## src/rtl/pu_input_buffer.sv

```systemverilog
// -----------------------------------------------------------------------------
// pu_input_buffer
//
// Read-side input FIFO sitting directly upstream of the PU datapath and its
// PU_controller. Words of 4 x 16-bit operands arrive from the memory/DMA side,
// each tagged with a "last" flag. They are served to the PU through a pop
// handshake with a registered one-cycle read latency. This decouples memory
// burst timing from the PE compute schedule.
//
// Optional feature macro: PU_IBUF_ERR_EN
//   When defined, the outputs err_overflow and err_underflow are added. Both
//   are sticky and are cleared by reset or flush.
//
// Ports
//   clk                     in   rising-edge clock
//   reset                   in   synchronous, active-low reset
//   flush                   in   synchronous clear of FIFO contents (layer boundary)
//   mem_wr_data             in   word from the memory side
//   mem_wr_last             in   word ends a burst/layer stream
//   mem_wr_valid            in   write strobe
//   mem_wr_ready            out  FIFO can accept a word this cycle
//   mem_wr_afull            out  occupancy >= AFULL_LVL
//   buffer_read_req         in   pop request from PU_controller
//   buffer_read_data_out    out  popped word; holds its value between pops
//   buffer_read_data_valid  out  one-cycle pulse per accepted pop
//   buffer_read_last        out  popped word carried mem_wr_last (0 when not valid)
//   buffer_read_empty       out  no word available to pop
//   occupancy               out  words currently stored
//   err_overflow            out  (PU_IBUF_ERR_EN) write attempted while full
//   err_underflow           out  (PU_IBUF_ERR_EN) pop attempted while empty
// -----------------------------------------------------------------------------
`timescale 1ns/1ps

module pu_input_buffer #(
  parameter int DATA_WIDTH = 64,
  parameter int ADDR_W     = 4,
  parameter int AFULL_LVL  = 12
) (
  input  logic                  clk,
  input  logic                  reset,
  input  logic                  flush,
  input  logic [DATA_WIDTH-1:0] mem_wr_data,
  input  logic                  mem_wr_last,
  input  logic                  mem_wr_valid,
  output logic                  mem_wr_ready,
  output logic                  mem_wr_afull,
  input  logic                  buffer_read_req,
  output logic [DATA_WIDTH-1:0] buffer_read_data_out,
  output logic                  buffer_read_data_valid,
  output logic                  buffer_read_last,
  output logic                  buffer_read_empty,
  output logic [ADDR_W:0]       occupancy
`ifdef PU_IBUF_ERR_EN
  ,
  output logic                  err_overflow,
  output logic                  err_underflow
`endif
);

  localparam int DEPTH = 1 << ADDR_W;

  // Pointer increment and almost-full threshold sized to the pointer width.
  localparam logic [ADDR_W:0] PTR_ONE   = {{ADDR_W{1'b0}}, 1'b1};
  localparam logic [ADDR_W:0] AFULL_CMP = AFULL_LVL[ADDR_W:0];

  typedef enum logic {
    ST_RUN   = 1'b0,
    ST_FLUSH = 1'b1
  } state_e;

  // ---------------------------------------------------------------------------
  // State
  // ---------------------------------------------------------------------------
  state_e                state_q, state_d;
  logic [ADDR_W:0]       wr_ptr_q, wr_ptr_d;
  logic [ADDR_W:0]       rd_ptr_q, rd_ptr_d;
  logic [DATA_WIDTH-1:0] rd_data_q, rd_data_d;
  logic                  rd_valid_q, rd_valid_d;
  logic                  rd_last_q, rd_last_d;

  // Bit DATA_WIDTH of each entry holds the last tag.
  logic [DATA_WIDTH:0]   mem_q [DEPTH];

`ifdef PU_IBUF_ERR_EN
  logic                  err_ovf_q, err_ovf_d;
  logic                  err_unf_q, err_unf_d;
`endif

  // ---------------------------------------------------------------------------
  // Flags, all derived from registered pointers (no fall-through)
  // ---------------------------------------------------------------------------
  logic              full;
  logic              empty;
  logic              wr_fire;
  logic              rd_fire;
  logic [ADDR_W-1:0] wr_idx;
  logic [ADDR_W-1:0] rd_idx;

  assign wr_idx = wr_ptr_q[ADDR_W-1:0];
  assign rd_idx = rd_ptr_q[ADDR_W-1:0];

  // The extra pointer MSB tells a wrapped-full FIFO apart from an empty one.
  assign full  = (wr_ptr_q[ADDR_W] != rd_ptr_q[ADDR_W]) && (wr_idx == rd_idx);
  assign empty = (wr_ptr_q == rd_ptr_q);

  // Flush discards any write or pop presented in the same cycle.
  assign wr_fire = mem_wr_valid    && !full  && !flush;
  assign rd_fire = buffer_read_req && !empty && !flush;

  // ---------------------------------------------------------------------------
  // Control FSM: a flush sends the buffer through one FLUSH cycle.
  // ---------------------------------------------------------------------------
  always_comb begin
    // NOTE: every always_comb output gets a default first so no path
    // leaves it unassigned, which would otherwise infer a latch.
    state_d = state_q;
    unique case (state_q)
      ST_RUN:   if (flush) state_d = ST_FLUSH;
      ST_FLUSH: state_d = flush ? ST_FLUSH : ST_RUN;
      default:  state_d = ST_RUN;
    endcase
  end

  // ---------------------------------------------------------------------------
  // Datapath next-state
  // ---------------------------------------------------------------------------
  always_comb begin
    wr_ptr_d   = wr_ptr_q;
    rd_ptr_d   = rd_ptr_q;
    rd_data_d  = rd_data_q;
    rd_valid_d = 1'b0;
    rd_last_d  = 1'b0;

    if (flush) begin
      // Pointers cleared; a pop in flight this cycle never produces valid.
      // data_out keeps its last popped value.
      wr_ptr_d = '0;
      rd_ptr_d = '0;
    end else begin
      if (wr_fire) wr_ptr_d = wr_ptr_q + PTR_ONE;
      if (rd_fire) begin
        rd_ptr_d   = rd_ptr_q + PTR_ONE;
        rd_data_d  = mem_q[rd_idx][DATA_WIDTH-1:0];
        rd_last_d  = mem_q[rd_idx][DATA_WIDTH];
        rd_valid_d = 1'b1;
      end
    end
  end

`ifdef PU_IBUF_ERR_EN
  always_comb begin
    err_ovf_d = err_ovf_q;
    err_unf_d = err_unf_q;
    if (flush) begin
      err_ovf_d = 1'b0;
      err_unf_d = 1'b0;
    end else begin
      if (mem_wr_valid && full)     err_ovf_d = 1'b1;
      if (buffer_read_req && empty) err_unf_d = 1'b1;
    end
  end
`endif

  // ---------------------------------------------------------------------------
  // Registers
  // ---------------------------------------------------------------------------
  // NOTE: sequential state uses non-blocking assignments so every flop
  // samples the pre-edge values, independent of statement order.
  always_ff @(posedge clk) begin
    if (!reset) begin
      state_q    <= ST_RUN;
      wr_ptr_q   <= '0;
      rd_ptr_q   <= '0;
      rd_data_q  <= '0;
      rd_valid_q <= 1'b0;
      rd_last_q  <= 1'b0;
    end else begin
      state_q    <= state_d;
      wr_ptr_q   <= wr_ptr_d;
      rd_ptr_q   <= rd_ptr_d;
      rd_data_q  <= rd_data_d;
      rd_valid_q <= rd_valid_d;
      rd_last_q  <= rd_last_d;
    end
  end

`ifdef PU_IBUF_ERR_EN
  always_ff @(posedge clk) begin
    if (!reset) begin
      err_ovf_q <= 1'b0;
      err_unf_q <= 1'b0;
    end else begin
      err_ovf_q <= err_ovf_d;
      err_unf_q <= err_unf_d;
    end
  end
`endif

  // NOTE: the storage array has no reset; stale entries are unreachable
  // because the pointers are reset, and this lets it map onto RAM.
  always_ff @(posedge clk) begin
    if (reset && wr_fire) mem_q[wr_idx] <= {mem_wr_last, mem_wr_data};
  end

  // ---------------------------------------------------------------------------
  // Outputs
  // ---------------------------------------------------------------------------
  assign occupancy              = wr_ptr_q - rd_ptr_q;
  assign mem_wr_ready           = !full;
  assign mem_wr_afull           = (occupancy >= AFULL_CMP);
  assign buffer_read_empty      = empty;
  assign buffer_read_data_out   = rd_data_q;
  assign buffer_read_data_valid = rd_valid_q;
  assign buffer_read_last       = rd_last_q;

`ifdef PU_IBUF_ERR_EN
  assign err_overflow  = err_ovf_q;
  assign err_underflow = err_unf_q;
`endif

endmodule
```

## config.mk

```make
export PLATFORM = ihp-sg13g2
export DESIGN_NAME = pu_input_buffer
export DESIGN_NICKNAME = d
export VERILOG_FILES = /design/src/rtl/pu_input_buffer.sv
export SDC_FILE = /design/constraint.sdc
export NUM_CORES = 1
export LEC_CHECK = 0
export BUFFER_PORTS_ARGS = -buffer_cell sg13g2_buf_2
export CORE_ASPECT_RATIO = 0.5
export CORE_MARGIN = 20
export CORE_UTILIZATION = 55
export DETAILED_ROUTE_END_ITERATION = 12
export MAX_ROUTING_LAYER = Metal4
export PLACE_DENSITY = 0.86
export REMOVE_ABC_BUFFERS = 1
export SYNTH_ARGS = -nofsm -noshare
export SYNTH_HDL_FRONTEND = slang
export SYNTH_SLANG_ARGS = --single-unit
```

## constraint.sdc

```tcl
create_clock -name clk -period 2.01 [get_ports clk]
set_input_delay 0.1005 -clock clk [delete_from_list [all_inputs] [get_ports clk]]
set_output_delay 0.1005 -clock clk [all_outputs]
set_load 0.03 [all_outputs]
```

Word level (Yosys, flattened, before mapping)
Memories as Yosys holds them, arrays and structs flattened. A register that Yosys moved wholly into a read port is not among the register bits.
Index checks and enable logic that the tools add are counted.
- register bits: 76
- bits in latches: 0
- RAM bits: 1040
- memory bits (read-only): 0
- output and inout bits: 74
- memories: 1
- add/sub/neg operators: 3
- multipliers: 0
- divide/modulo/power cells: 0
- order comparisons: 1
- eq/ne operators: 3
- shift operators: 0
- mux-type cells: 5
- bitwise operators: 3
- reduce and logical (&&, ||, !) cells: 12
- memories (memory ; depth ; width ; rd ports ; clocked after memory_dff ; write ports ; RTL line ; source):
    mem_q ; 16 ; 65 ; 1 ; 1 ; 1 ; 82 ; logic [DATA_WIDTH:0] mem_q [DEPTH];
- operators with widths (kind ; number):
    5-bit by 1-bit adder with 5-bit output (second input constant) ; 2
    4-bit two-way mux ; 2
    1-bit logical AND ; 6
    5-bit equality test ; 1
    5-bit by 4-bit >= comparator with 1-bit output (second input constant) ; 1
    5-bit subtractor ; 1
    4-bit equality test ; 1
    1-bit logical NOT ; 3
    1-bit two-way mux ; 3
    1-bit NOT ; 3
    3-bit OR reduction ; 1
    2-bit AND reduction ; 1
    2-bit OR reduction ; 1
    1-bit inequality test ; 1

Logic depth before layout (Yosys ltp)
Gate-level depths: netlist of run 1.
- depth after elaboration: 8
- depth in mapped cells: 12
- mapped depth without buffers: 5

Worst setup path before layout of run 1
OpenSTA, ideal clock, no wires.
- path type: reg2reg
- start: reg wr_ptr_q[1]
- end: mem mem_q[4][14] (netlist bit)
- arrival time: 1.317 ns
- data required time: 1.888 ns
- slack: 0.571 ns
- cell stages (with the launch flop): 13
- cell sequence: dfrbpq_1 -> buf_8 -> xnor2_1 -> nand4_1 -> buf_4 -> nand2b_2 -> buf_8 -> buf_16 -> nand3_1 -> buf_2 -> buf_16 -> buf_16 -> mux2_1
- longest elaborated chain between the ends: 8
- RTL lines (item ; RTL line ; source):
    start, declared ; 75 ; logic [ADDR_W:0] wr_ptr_q, wr_ptr_d;
    start signal, assigned ; 179 ; wr_ptr_q <= wr_ptr_d;
    4-bit equality test ; 103 ; assign full = (wr_ptr_q[ADDR_W] != rd_ptr_q[ADDR_W]) && (wr_idx == rd_idx);
    1-bit logical AND ; 103 ;
    1-bit logical NOT ; - ;
    named net mem_wr_ready ; 45 ; output logic mem_wr_ready,
    1-bit logical AND (2 in a row) ; 107 ; assign wr_fire = mem_wr_valid && !full && !flush;
    1-bit logical AND ; 202 ; if (reset && wr_fire) mem_q[wr_idx] <= {mem_wr_last, mem_wr_data};
    1-bit two-way mux ; 202 ;
    1-bit two-way mux (implied by the code) ; 202 ;
    end, declared ; 82 ;
The timed path passes the listed nets, and every way through them passes these cells.

Worst setup path after layout of run 1
- start: reg rd_ptr_q[2]
- end: reg rd_data_q[45], in the netlist buffer_read_data_out[45] (read register of mem_q)
- longest elaborated chain between the ends: 5
- RTL lines (item ; RTL line ; source):
    start, declared ; 76 ; logic [ADDR_W:0] rd_ptr_q, rd_ptr_d;
    start signal, assigned ; 180 ; rd_ptr_q <= rd_ptr_d;
    5-bit equality test ; 104 ; assign empty = (wr_ptr_q == rd_ptr_q);
    1-bit logical NOT ; 108 ; assign rd_fire = buffer_read_req && !empty && !flush;
    1-bit logical AND (2 in a row) ; 108 ;
    2-bit AND reduction (no line) ; - ;
    end, declared ; 77 ; logic [DATA_WIDTH-1:0] rd_data_q, rd_data_d;
No other way between the ends.
A chain may end at the register's enable or synchronous reset.

==> impl_metrics.tcl, run 1 <==
set metrics [dict create \
    synth_top_area_cell "dfrbpq_1" \
    synthFlopType "dfrbpq_1" \
    hold_violations 0 \
    ys_types 31 \
    die_w_um 625 \
    peakVddDrop_v 0.00697 \
    finalPower_w 0.0553 \
    worstSetupStartpointType "flip-flop" \
    clk_pin_slew_worst_paths_ps 20 \
    power_density_nw_per_um2 490 \
    clock_latency_ps 430 \
    leakagePower_nw 4450 \
    coreArea_um2 168000 \
    status "finished with violations" \
    routedWlPerCell_um 38.0 \
    post-place-ws_ps -59.1 \
    gp_congestion 0.554 \
    ctsHtreeMaxLevel 5 \
    tns_ps 0 \
    tritoncts "done" \
    layoutNonFillerInstCount 4963 \
    hold_depth 3 \
    synthToLayoutAreaGrowth_pct 20.0 \
    syn_area_per_cell_um2 28.8 \
    skew_ps 20.5 \
    slew_viol_final 0 \
    worst-endpoint-required_ps 2290 \
    worst_slack_ps 97.4 \
    failed_checks "max-fanout violations" \
    dieArea_um2 208000 \
    wirelength_um 189000 \
    final-setup-viol-count 0 \
    num_rows 76 \
    crit_fanout 8 \
    path_cells "xnor2_1, nand4_1, buf_1, buf_1, o21ai_1, buf_2, buf_1, nand3_1, o21ai_1" \
    grt_usage 0.157 \
    grt_pass1_vias 33800 \
    drc 0 \
    firstDrtPassIters 5 \
    maxSlewHeadroom 0.784 \
    drive_gt1_frac 0.112 \
    vias 31900 \
    numCtsBuffers 189 \
    holdWs_ps 100 \
    n_antenna_cell 0 \
    hold_path_class "in2reg" \
    crit_top_cell "buf_1" \
    ant_nets 0 \
    nNetsFinal 5023 \
    min_period_ps 1910 \
    endpoint_kind "flip-flop" \
    cts_buffer_depth 4 \
    pin_count 144 \
    ys_top_cells_by_area "dfrbpq_1, mux2_1, mux4_1" \
    fp.dieH_um 333 \
    cpMaxStageDelayCell "dfrbpq_1" \
    antenna_found_initial 0 \
    post-route-period-util 0.952 \
    drt-initial-drc-count 1994 \
    start_util 0.560 \
    yosysSeqAreaShare 0.583 \
    yosysMostFrequentCell "dfrbpq_1" \
    cts_sinks 1120 \
    synthTopCellsByCount "dfrbpq_1, mux2_1, mux4_1, buf_1, a22oi_1" \
    portBuffers 143 \
    tap_cells 0 \
    grt_max_degree 17 \
    worst_slew_pin_slew_ps 542 \
    worstPathArrival_ps 2190 \
    ys_ff_latch 1120 \
    netlist_area_um2 94100 \
    drv_fanout 1 \
    dp_hpwl_um 131000 \
    root_buffer "buf_16" \
    drv_cap 0 \
    yosys.area.top_type_share 0.583 \
    vias_per_cell 6.43 \
    max_freq_mhz 523 \
    ys_warn_count 1 \
    synthCells 3271 \
    rsz0062_at_grt "yes" \
    criticalPathCategory "reg2reg" \
    grt_pass1_wl_um 281000 \
    ff2ff_path_depth 9 \
    worst_path_largest_cell_delay_ps 270 \
    gr-total-overflow 0 \
    dpl.cell_count 4688 \
]
layout make-up:
type | count | area, um2
fill | 6388 | 55000
sequential | 1120 | 54900
multi-input combinational | 1744 | 33200
clock buffer | 201 | 9120
tie | 1120 | 8130
timing repair buffer | 766 | 7500
inverter | 12 | 65.3
critical path: cells and delay by family, from the launching register on:
kind                      cells  cell delay, ps
buffers and inverters         4             730
DFF                           1             270
xor gates and xnor gates      1             180
and+or+nand+nor               2             350
AOI/OAI and AO/OA             2             230
metrics by stage:
step                 util  area (um2)
global route        0.672      113000
floorplan               -       96300
CTS                 0.671      113000
detailed placement  0.611      103000
global placement    0.611      103000
finish              0.672      113000
where the power goes:
part / total, W / switching, W / internal (W)
logic: 0.00225 / 0.00114 / 0.00110
registers: 0.0315 / 0.000290 / 0.0312
clock network: 0.0216 / 0.00703 / 0.0145
flip-flops by register name, summed over array words and instances (netlist names), named ones only:
| name | flops |
|---|---|
| rd_ptr_q | 5 |
| wr_ptr_q | 5 |
| buffer_read_last | 1 |
| buffer_read_data_valid | 1 |
| buffer_read_data_out | 64 |
| mem_q | 1040 |
final timing paths:
path / endpoint / slack, ps / from
max reg2reg: buffer_read_data_out[45]$_SDFFE_PN0P_ / 100 / rd_ptr_q[2]$_SDFFE_PP0P_
max: buffer_read_data_out[45]$_SDFFE_PN0P_ / 100 / rd_ptr_q[2]$_SDFFE_PP0P_
min reg2reg: buffer_read_data_out[52]$_SDFFE_PN0P_ / 290 / buffer_read_data_out[52]$_SDFFE_PN0P_
min: mem_q[6][10]$_DFFE_PP_ / 100 / mem_wr_data[10]
cells by family after synthesis:
family / Yosys count / share of synthesized area
compound gates: 214 / 0.0231
xor+xnor: 14 / 0.00216
buf+inv: 406 / 0.0641
flops: 1120 / 0.583
mux: 1305 / 0.307
other cells: 1 / 0.0000771
simple gates: 211 / 0.0207
what timing repair did:
item                                    CTS  global route
endpoints found under the setup margin    8           308
setup buffers                             1             8
pin swaps                                 0             5
resized for setup                         3            20
hold buffers                             65             0
endpoints found under the hold margin   350             0
layout by cell type (no fill, tap or decap), types with 2 or more instances in the layout:
master / n
nand3_1: 74
buf_2: 272
nor4_1: 4
nor3_2: 5
xnor2_1: 10
nor2b_1: 8
inv_1: 12
nand2b_1: 2
xor2_1: 4
and2_1: 66
buf_4: 37
tiehi: 1120
a21oi_1: 6
nand4_1: 11
mux2_1: 1044
nor3_1: 4
buf_8: 36
mux4_1: 261
buf_16: 201
nor2_1: 19
nand2_1: 9
or3_1: 2
buf_1: 356
a22oi_1: 127
a21o_1: 2
o21ai_1: 78
dfrbpq_1: 1120
dlygate4sd3_1: 65
per-layer routing:
layer,routed length (um),share of wire,track usage
Metal2,102000,0.54,0.288
Metal3,80600,0.43,0.178
Metal4,6070,0.032,0.00168
Metal5,0,0,-
Power figures use the tool's default switching activity.
==> run 2, diff against run 1 <==
--- a/config.mk
+++ b/config.mk
@@ -5,13 +5,13 @@
 export SDC_FILE = /design/constraint.sdc
 export NUM_CORES = 1
 export LEC_CHECK = 0
-export BUFFER_PORTS_ARGS = -buffer_cell sg13g2_buf_2
 export CORE_ASPECT_RATIO = 0.5
 export CORE_MARGIN = 20
 export CORE_UTILIZATION = 55
 export DETAILED_ROUTE_END_ITERATION = 12
+export DONT_BUFFER_PORTS = 1
 export MAX_ROUTING_LAYER = Metal4
-export PLACE_DENSITY = 0.86
+export PLACE_DENSITY = 0.85
 export REMOVE_ABC_BUFFERS = 1
 export SYNTH_ARGS = -nofsm -noshare
 export SYNTH_HDL_FRONTEND = slang
==> run 2 against run 1 <==
Against the previous run:
- the flow still finishes with violations (max-fanout violations)
- critical path depth did not move
- design area decreased by 1.1%
- final cell count fell by 2.6%
- combinational power decreased by 5%
- worst hold slack got worse by 31 ps
- global-route usage down 0.58 points
- via count is 0.37% lower
- critical path type unchanged
==> impl_metrics.tcl, run 2 (synthesized netlist as in run 1, its figures left out) <==
set metrics [dict create \
    ctsHtreeMaxLevel 5 \
    cts_sinks 1120 \
    grt_pass1_vias 33100 \
    grt_usage 0.152 \
    clock_latency_ps 410 \
    nNetsFinal 4888 \
    die_w_um 625 \
    power_density_nw_per_um2 494 \
    slew_viol_final 0 \
    min_period_ps 1940 \
    hold_violations 0 \
    cts_buffer_depth 4 \
    start_util 0.560 \
    fill_cells 6436 \
    hold_path_class "in2reg" \
    drv_fanout 1 \
    failed_checks "max-fanout violations" \
    coreArea_um2 168000 \
    largest_reg_flops 1040 \
    final_common_cell "tiehi" \
    gr-total-overflow 0 \
    antenna_found_initial 3 \
    numCtsBuffers 189 \
    drc 0 \
    tritoncts "done" \
    tap_cells 0 \
    dp_hpwl_um 124000 \
    leakagePower_nw 4500 \
    vias 31800 \
    fin_util 0.665 \
    root_buffer "buf_16" \
    grtUsagemetal4 0.00432 \
    final-setup-viol-count 0 \
    layout.area.seq_um2 54900 \
    post-route-period-util 0.966 \
    wirelength_um 188000 \
    rsz0062_at_grt "yes" \
    crit_fanout 8 \
    worstPathArrival_ps 2230 \
    criticalPathCategory "reg2reg" \
    peakVddDrop_v 0.00924 \
    synthToLayoutAreaGrowth_pct 18.7 \
    finalPower_w 0.0552 \
    place_area_um2 100000 \
    multi_input_area_um2 33200 \
    worst_slack_ps 68.6 \
    grt_max_degree 65 \
    skew_ps 16.3 \
    drive_gt1_frac 0.0829 \
    fp.dieH_um 333 \
    metal2_usage 0.278 \
    max_freq_mhz 515 \
    drv_cap 0 \
    status "finished with violations" \
    finalInstanceArea_um2 112000 \
    pin_count 144 \
    worst-endpoint-required_ps 2290 \
    clk_pin_slew_worst_paths_ps 30 \
    maxSlewHeadroom 0.758 \
    portBuffers 0 \
    num_rows 76 \
    largest_register "mem_q" \
    drt-initial-drc-count 1999 \
    gp_congestion 0.562 \
    ant_nets 0 \
    holdWs_ps 69.2 \
    worstSetupStartpointType "flip-flop" \
    use_metal3 0.168 \
    final_cell_mix "tiehi, dfrbpq_1, mux2_1, buf_1, mux4_1" \
    vias_per_cell 6.57 \
    post-place-ws_ps -143 \
    endpoint_kind "flip-flop" \
    routedWlPerCell_um 38.8 \
    grt_pass1_wl_um 271000 \
    firstDrtPassIters 5 \
    worst_slew_pin_slew_ps 607 \
    grt-busiest-layer "Metal2" \
    dieArea_um2 208000 \
]
[run 2: cell types whose count changed in the layout (fill, tap and decap cells not counted), moves of 4 or more]
cell	previous run	this run
buf_4	37	42
dlygate4sd3_1	65	71
antennanp	0	5
buf_2	272	115
buf_1	356	370
buf_8	36	32
[run 2: per-stage QoR]
step,TNS (ps),cells
final,0,4833
after global routing,-96.9,4832
after CTS,0,4673
after detailed placement,-6700,4397
after global placement,-3830,4397
after floorplan,-2091730,3996
[run 2: worst paths after layout]
kind / cells past startpoint / endpoint / from / slack [ps]
worst min register to register: 1 / mem_q[4][42]$_DFFE_PP_ / mem_q[4][42]$_DFFE_PP_ / 310
worst min-delay path: 3 / mem_q[13][64]$_DFFE_PP_ / mem_wr_valid / 70
worst max register to register: 9 / mem_q[1][63]$_DFFE_PP_ / rd_ptr_q[2]$_SDFFE_PP0P_ / 70
worst max-delay path: 9 / mem_q[1][63]$_DFFE_PP_ / rd_ptr_q[2]$_SDFFE_PP0P_ / 70
[run 2: final cells by class]
type,count,share of cell area
tie cells,1120,0.0728
clock buffers,201,0.0816
flip-flops and latches,1120,0.491
repair buffers,631,0.0564
inverters,12,0.000585
multi-input cells,1744,0.297
diodes,5,0.000244
[run 2: report_power, final]
part / internal [W] / switching [W]
logic: 0.00106 / 0.00107
clock network: 0.0145 / 0.00699
registers: 0.0312 / 0.000325
[run 2: what timing repair did]
| action | 4_1_cts | 5_1_grt |
|---|---|---|
| endpoints found under the hold margin | 1112 | 0 |
| hold buffers | 71 | 0 |
| gates resized for setup | 1 | 23 |
| pin swaps | 2 | 4 |
| setup buffers | 4 | 7 |
| endpoints found under the setup margin | 65 | 544 |
[run 2: routing by layer]
metal   vias up  wire, um
Metal1    15300         -
Metal2    15500    101000
Metal3      988     78400
Metal4        0      7760
Metal5        -         0
[run 2: worst max-delay path, cell delays in order, from the launching register on]
cell      delay [ps]
dfrbpq_1         260
xnor2_1          150
nand4_1          160
nand2b_2         200
buf_2            150
buf_1            140
nand3_1          170
buf_4            210
buf_4            180
mux2_1           190
==> run 3, diff against run 2 <==
--- a/config.mk
+++ b/config.mk
@@ -5,13 +5,14 @@
 export SDC_FILE = /design/constraint.sdc
 export NUM_CORES = 1
 export LEC_CHECK = 0
+export ABC_AREA = 1
 export CORE_ASPECT_RATIO = 0.5
 export CORE_MARGIN = 20
 export CORE_UTILIZATION = 55
 export DETAILED_ROUTE_END_ITERATION = 12
 export DONT_BUFFER_PORTS = 1
 export MAX_ROUTING_LAYER = Metal4
-export PLACE_DENSITY = 0.85
+export PLACE_DENSITY = 0.84
 export REMOVE_ABC_BUFFERS = 1
 export SYNTH_ARGS = -nofsm -noshare
 export SYNTH_HDL_FRONTEND = slang
==> run 3 against run 2 <==
Against the previous run:
- the flow still finishes with violations (max-fanout violations)
- register-to-register slack about the same
- non-clock buffer count increased by 591
- critical path depth increased by 2
- wire length increased by 41%
- critical endpoint is now mem_q[11][59]$_DFFE_PP_
- highest routed layer unchanged
==> impl_metrics.tcl, run 3 <==
set metrics [dict create \
    num_rows 83 \
    synthCells 7205 \
    multi_input_area_um2 42900 \
    status "finished with violations" \
    tns_ps 0 \
    synthFlopType "dfrbpq_1" \
    drv_fanout 1 \
    drv_cap 0 \
    use_metal3 0.220 \
    antenna_found_initial 3 \
    slew_viol_final 0 \
    fin_util 0.637 \
    worstSetupStartpointType "flip-flop" \
    failed_checks "max-fanout violations" \
    synth_top_area_cell "dfrbpq_1" \
    criticalPathCategory "reg2reg" \
    fp.dieH_um 357 \
    drc 0 \
    routedWlPerCell_um 29.4 \
    nNetsFinal 9051 \
    pin_count 144 \
    yosys.area.top_type_share 0.496 \
    post-place-ws_ps -128 \
    netlist_area_um2 111000 \
    final_common_cell "nand2_1" \
    cts_buffer_depth 4 \
    ys_types 26 \
    grt_max_degree 55 \
    min_from "flush" \
    gr-total-overflow 0 \
    finalInstanceArea_um2 127000 \
    cts_sinks 1120 \
    post-route-period-util 0.961 \
    vias_per_cell 6.12 \
    syn_area_per_cell_um2 15.4 \
    firstDrtPassIters 5 \
    hold_violations 0 \
    peakVddDrop_v 0.0153 \
    drive_gt1_frac 0.0596 \
    clock_latency_ps 420 \
    max_freq_mhz 518 \
    ant_nets 0 \
    ys_ff_latch 1120 \
    start_util 0.556 \
    worst-endpoint-required_ps 2310 \
    grtUsagemetal4 0.00566 \
    wirelength_um 264000 \
    metal2_usage 0.318 \
    drt-initial-drc-count 4152 \
    power_density_nw_per_um2 428 \
    coreArea_um2 199000 \
    portBuffers 0 \
    routed-wl-metal3_um 120000 \
    worst_slew_pin_slew_ps 485 \
    worstPathArrival_ps 2230 \
    synthToLayoutAreaGrowth_pct 14.5 \
    ctsHtreeMaxLevel 5 \
    leakagePower_nw 5330 \
    root_buffer "buf_16" \
    final_cell_mix "nand2_1, nand3_1, dfrbpq_1, tiehi, buf_1" \
    min_period_ps 1930 \
    grt-busiest-layer "Metal2" \
    layout.area.seq_um2 54900 \
    hold_path_class "in2reg" \
    tap_cells 0 \
    r2r_start "wr_ptr_q[3]$_SDFFE_PP0P_" \
    numCtsBuffers 189 \
    maxSlewHeadroom 0.807 \
    dp_hpwl_um 185000 \
    metal2_length_um 124000 \
    skew_ps 22.4 \
    ys_top_cells_by_area "dfrbpq_1, nand2_1, nand3_1" \
    vias 55000 \
    endpoint_kind "flip-flop" \
    yosysSeqAreaShare 0.496 \
    ys_warn_count 1 \
    critPathLaunch "wr_ptr_q[3]$_SDFFE_PP0P_" \
    worst_slack_ps 77.7 \
    tritoncts "done" \
    grt_pass1_wl_um 388000 \
    clk_pin_slew_worst_paths_ps 20 \
    place_area_um2 115000 \
    largest_register "mem_q" \
    gp_congestion 0.563 \
    largest_reg_flops 1040 \
    fill_cells 9537 \
    dieArea_um2 241000 \
    grt_pass1_vias 52300 \
    synthTopCellsByCount "nand2_1, nand3_1, dfrbpq_1, nand2b_1, a21oi_1" \
    yosysMostFrequentCell "nand2_1" \
    crit_fanout 8 \
    dr_wl_metal4_um 20300 \
    final-setup-viol-count 0 \
    grt_usage 0.184 \
    die_w_um 674 \
]
[run 3: changes by cell type in the layout (fill, tap and decap cells not counted), moves of 84 or more]
cell	before	now
a22oi_1	127	43
nand2_1	9	2339
o21ai_1	78	309
mux2_1	1044	0
buf_1	370	927
a21oi_1	6	330
nor2_1	19	206
mux4_1	261	0
nand2b_1	2	343
nand3_1	74	1490
nand2_2	0	92
inv_1	12	135
[run 3: layer usage]
layer	share of wire	vias to the layer above
Metal3	0.45	2949
Metal5	0	-
Metal2	0.47	25300
Metal4	0.077	0
Metal1	-	26800
[run 3: where the power goes]
| part | internal, W | switching (W) |
|---|---|---|
| Combinational | 0.000482 | 0.00110 |
| Clock | 0.0145 | 0.00721 |
| Sequential | 0.0306 | 0.000202 |
| Total | 0.0457 | 0.00851 |
[run 3: layout make-up]
| type | instances | share of cell area |
|---|---|---|
| clock buffers | 201 | 0.0720 |
| diodes | 2 | 0.0000860 |
| multi-input cells | 5189 | 0.339 |
| flip-flops and latches | 1120 | 0.433 |
| repair buffers | 1222 | 0.0858 |
| inverters | 139 | 0.00603 |
| tie cells | 1120 | 0.0642 |
[run 3: critical path: stages, from the launching register on]
cell	delay (ps)
dfrbpq_1	250
xnor2_1	150
nand2_2	70
nor2_2	50
nand2_2	110
nand3_1	220
nor2b_1	220
buf_8	160
buf_2	160
buf_1	210
nand3_1	120
nand2_1	70
[run 3: worst paths after layout]
kind | end | slack [ps] | cells past startpoint
setup reg to reg | mem_q[11][59]$_DFFE_PP_ | 80 | 11
setup / recovery | mem_q[11][59]$_DFFE_PP_ | 80 | 11
hold / removal | rd_ptr_q[0]$_SDFFE_PP0P_ | 90 | 5
hold reg to reg | mem_q[10][51]$_DFFE_PP_ | 280 | 2
[run 3: timing repair]
item                                    4_1_cts  5_1_grt
pin swaps                                     1        5
endpoints found under the hold margin      1106        0
hold buffers                                 72        0
resized for setup                             0        4
endpoints found under the setup margin       42      310
setup buffers                                 2        6
[run 3: cells by family (layout without fill, tap and decap cells)]
family | Yosys count | count (layout) | synth area share
simple gates | 4486 | 4486 | 0.328
buf+inv | 895 | 1562 | 0.116
other cells | 1 | 1122 | 0.0000656
xor+xnor | 15 | 15 | 0.00197
flops | 1120 | 1120 | 0.496
compound gates | 688 | 688 | 0.0574
[run 3: metrics by stage]
step,total power [W],hold WS [ps],std cells
3_3_place_gp,0.0321,217,8561
3_5_place_dp,0.0322,219,8561
2_1_floorplan,0.0319,188,7568
4_1_cts,0.0539,7.79,8836
5_1_grt,0.0550,37.9,8993
6_report,0.0542,90.3,8993
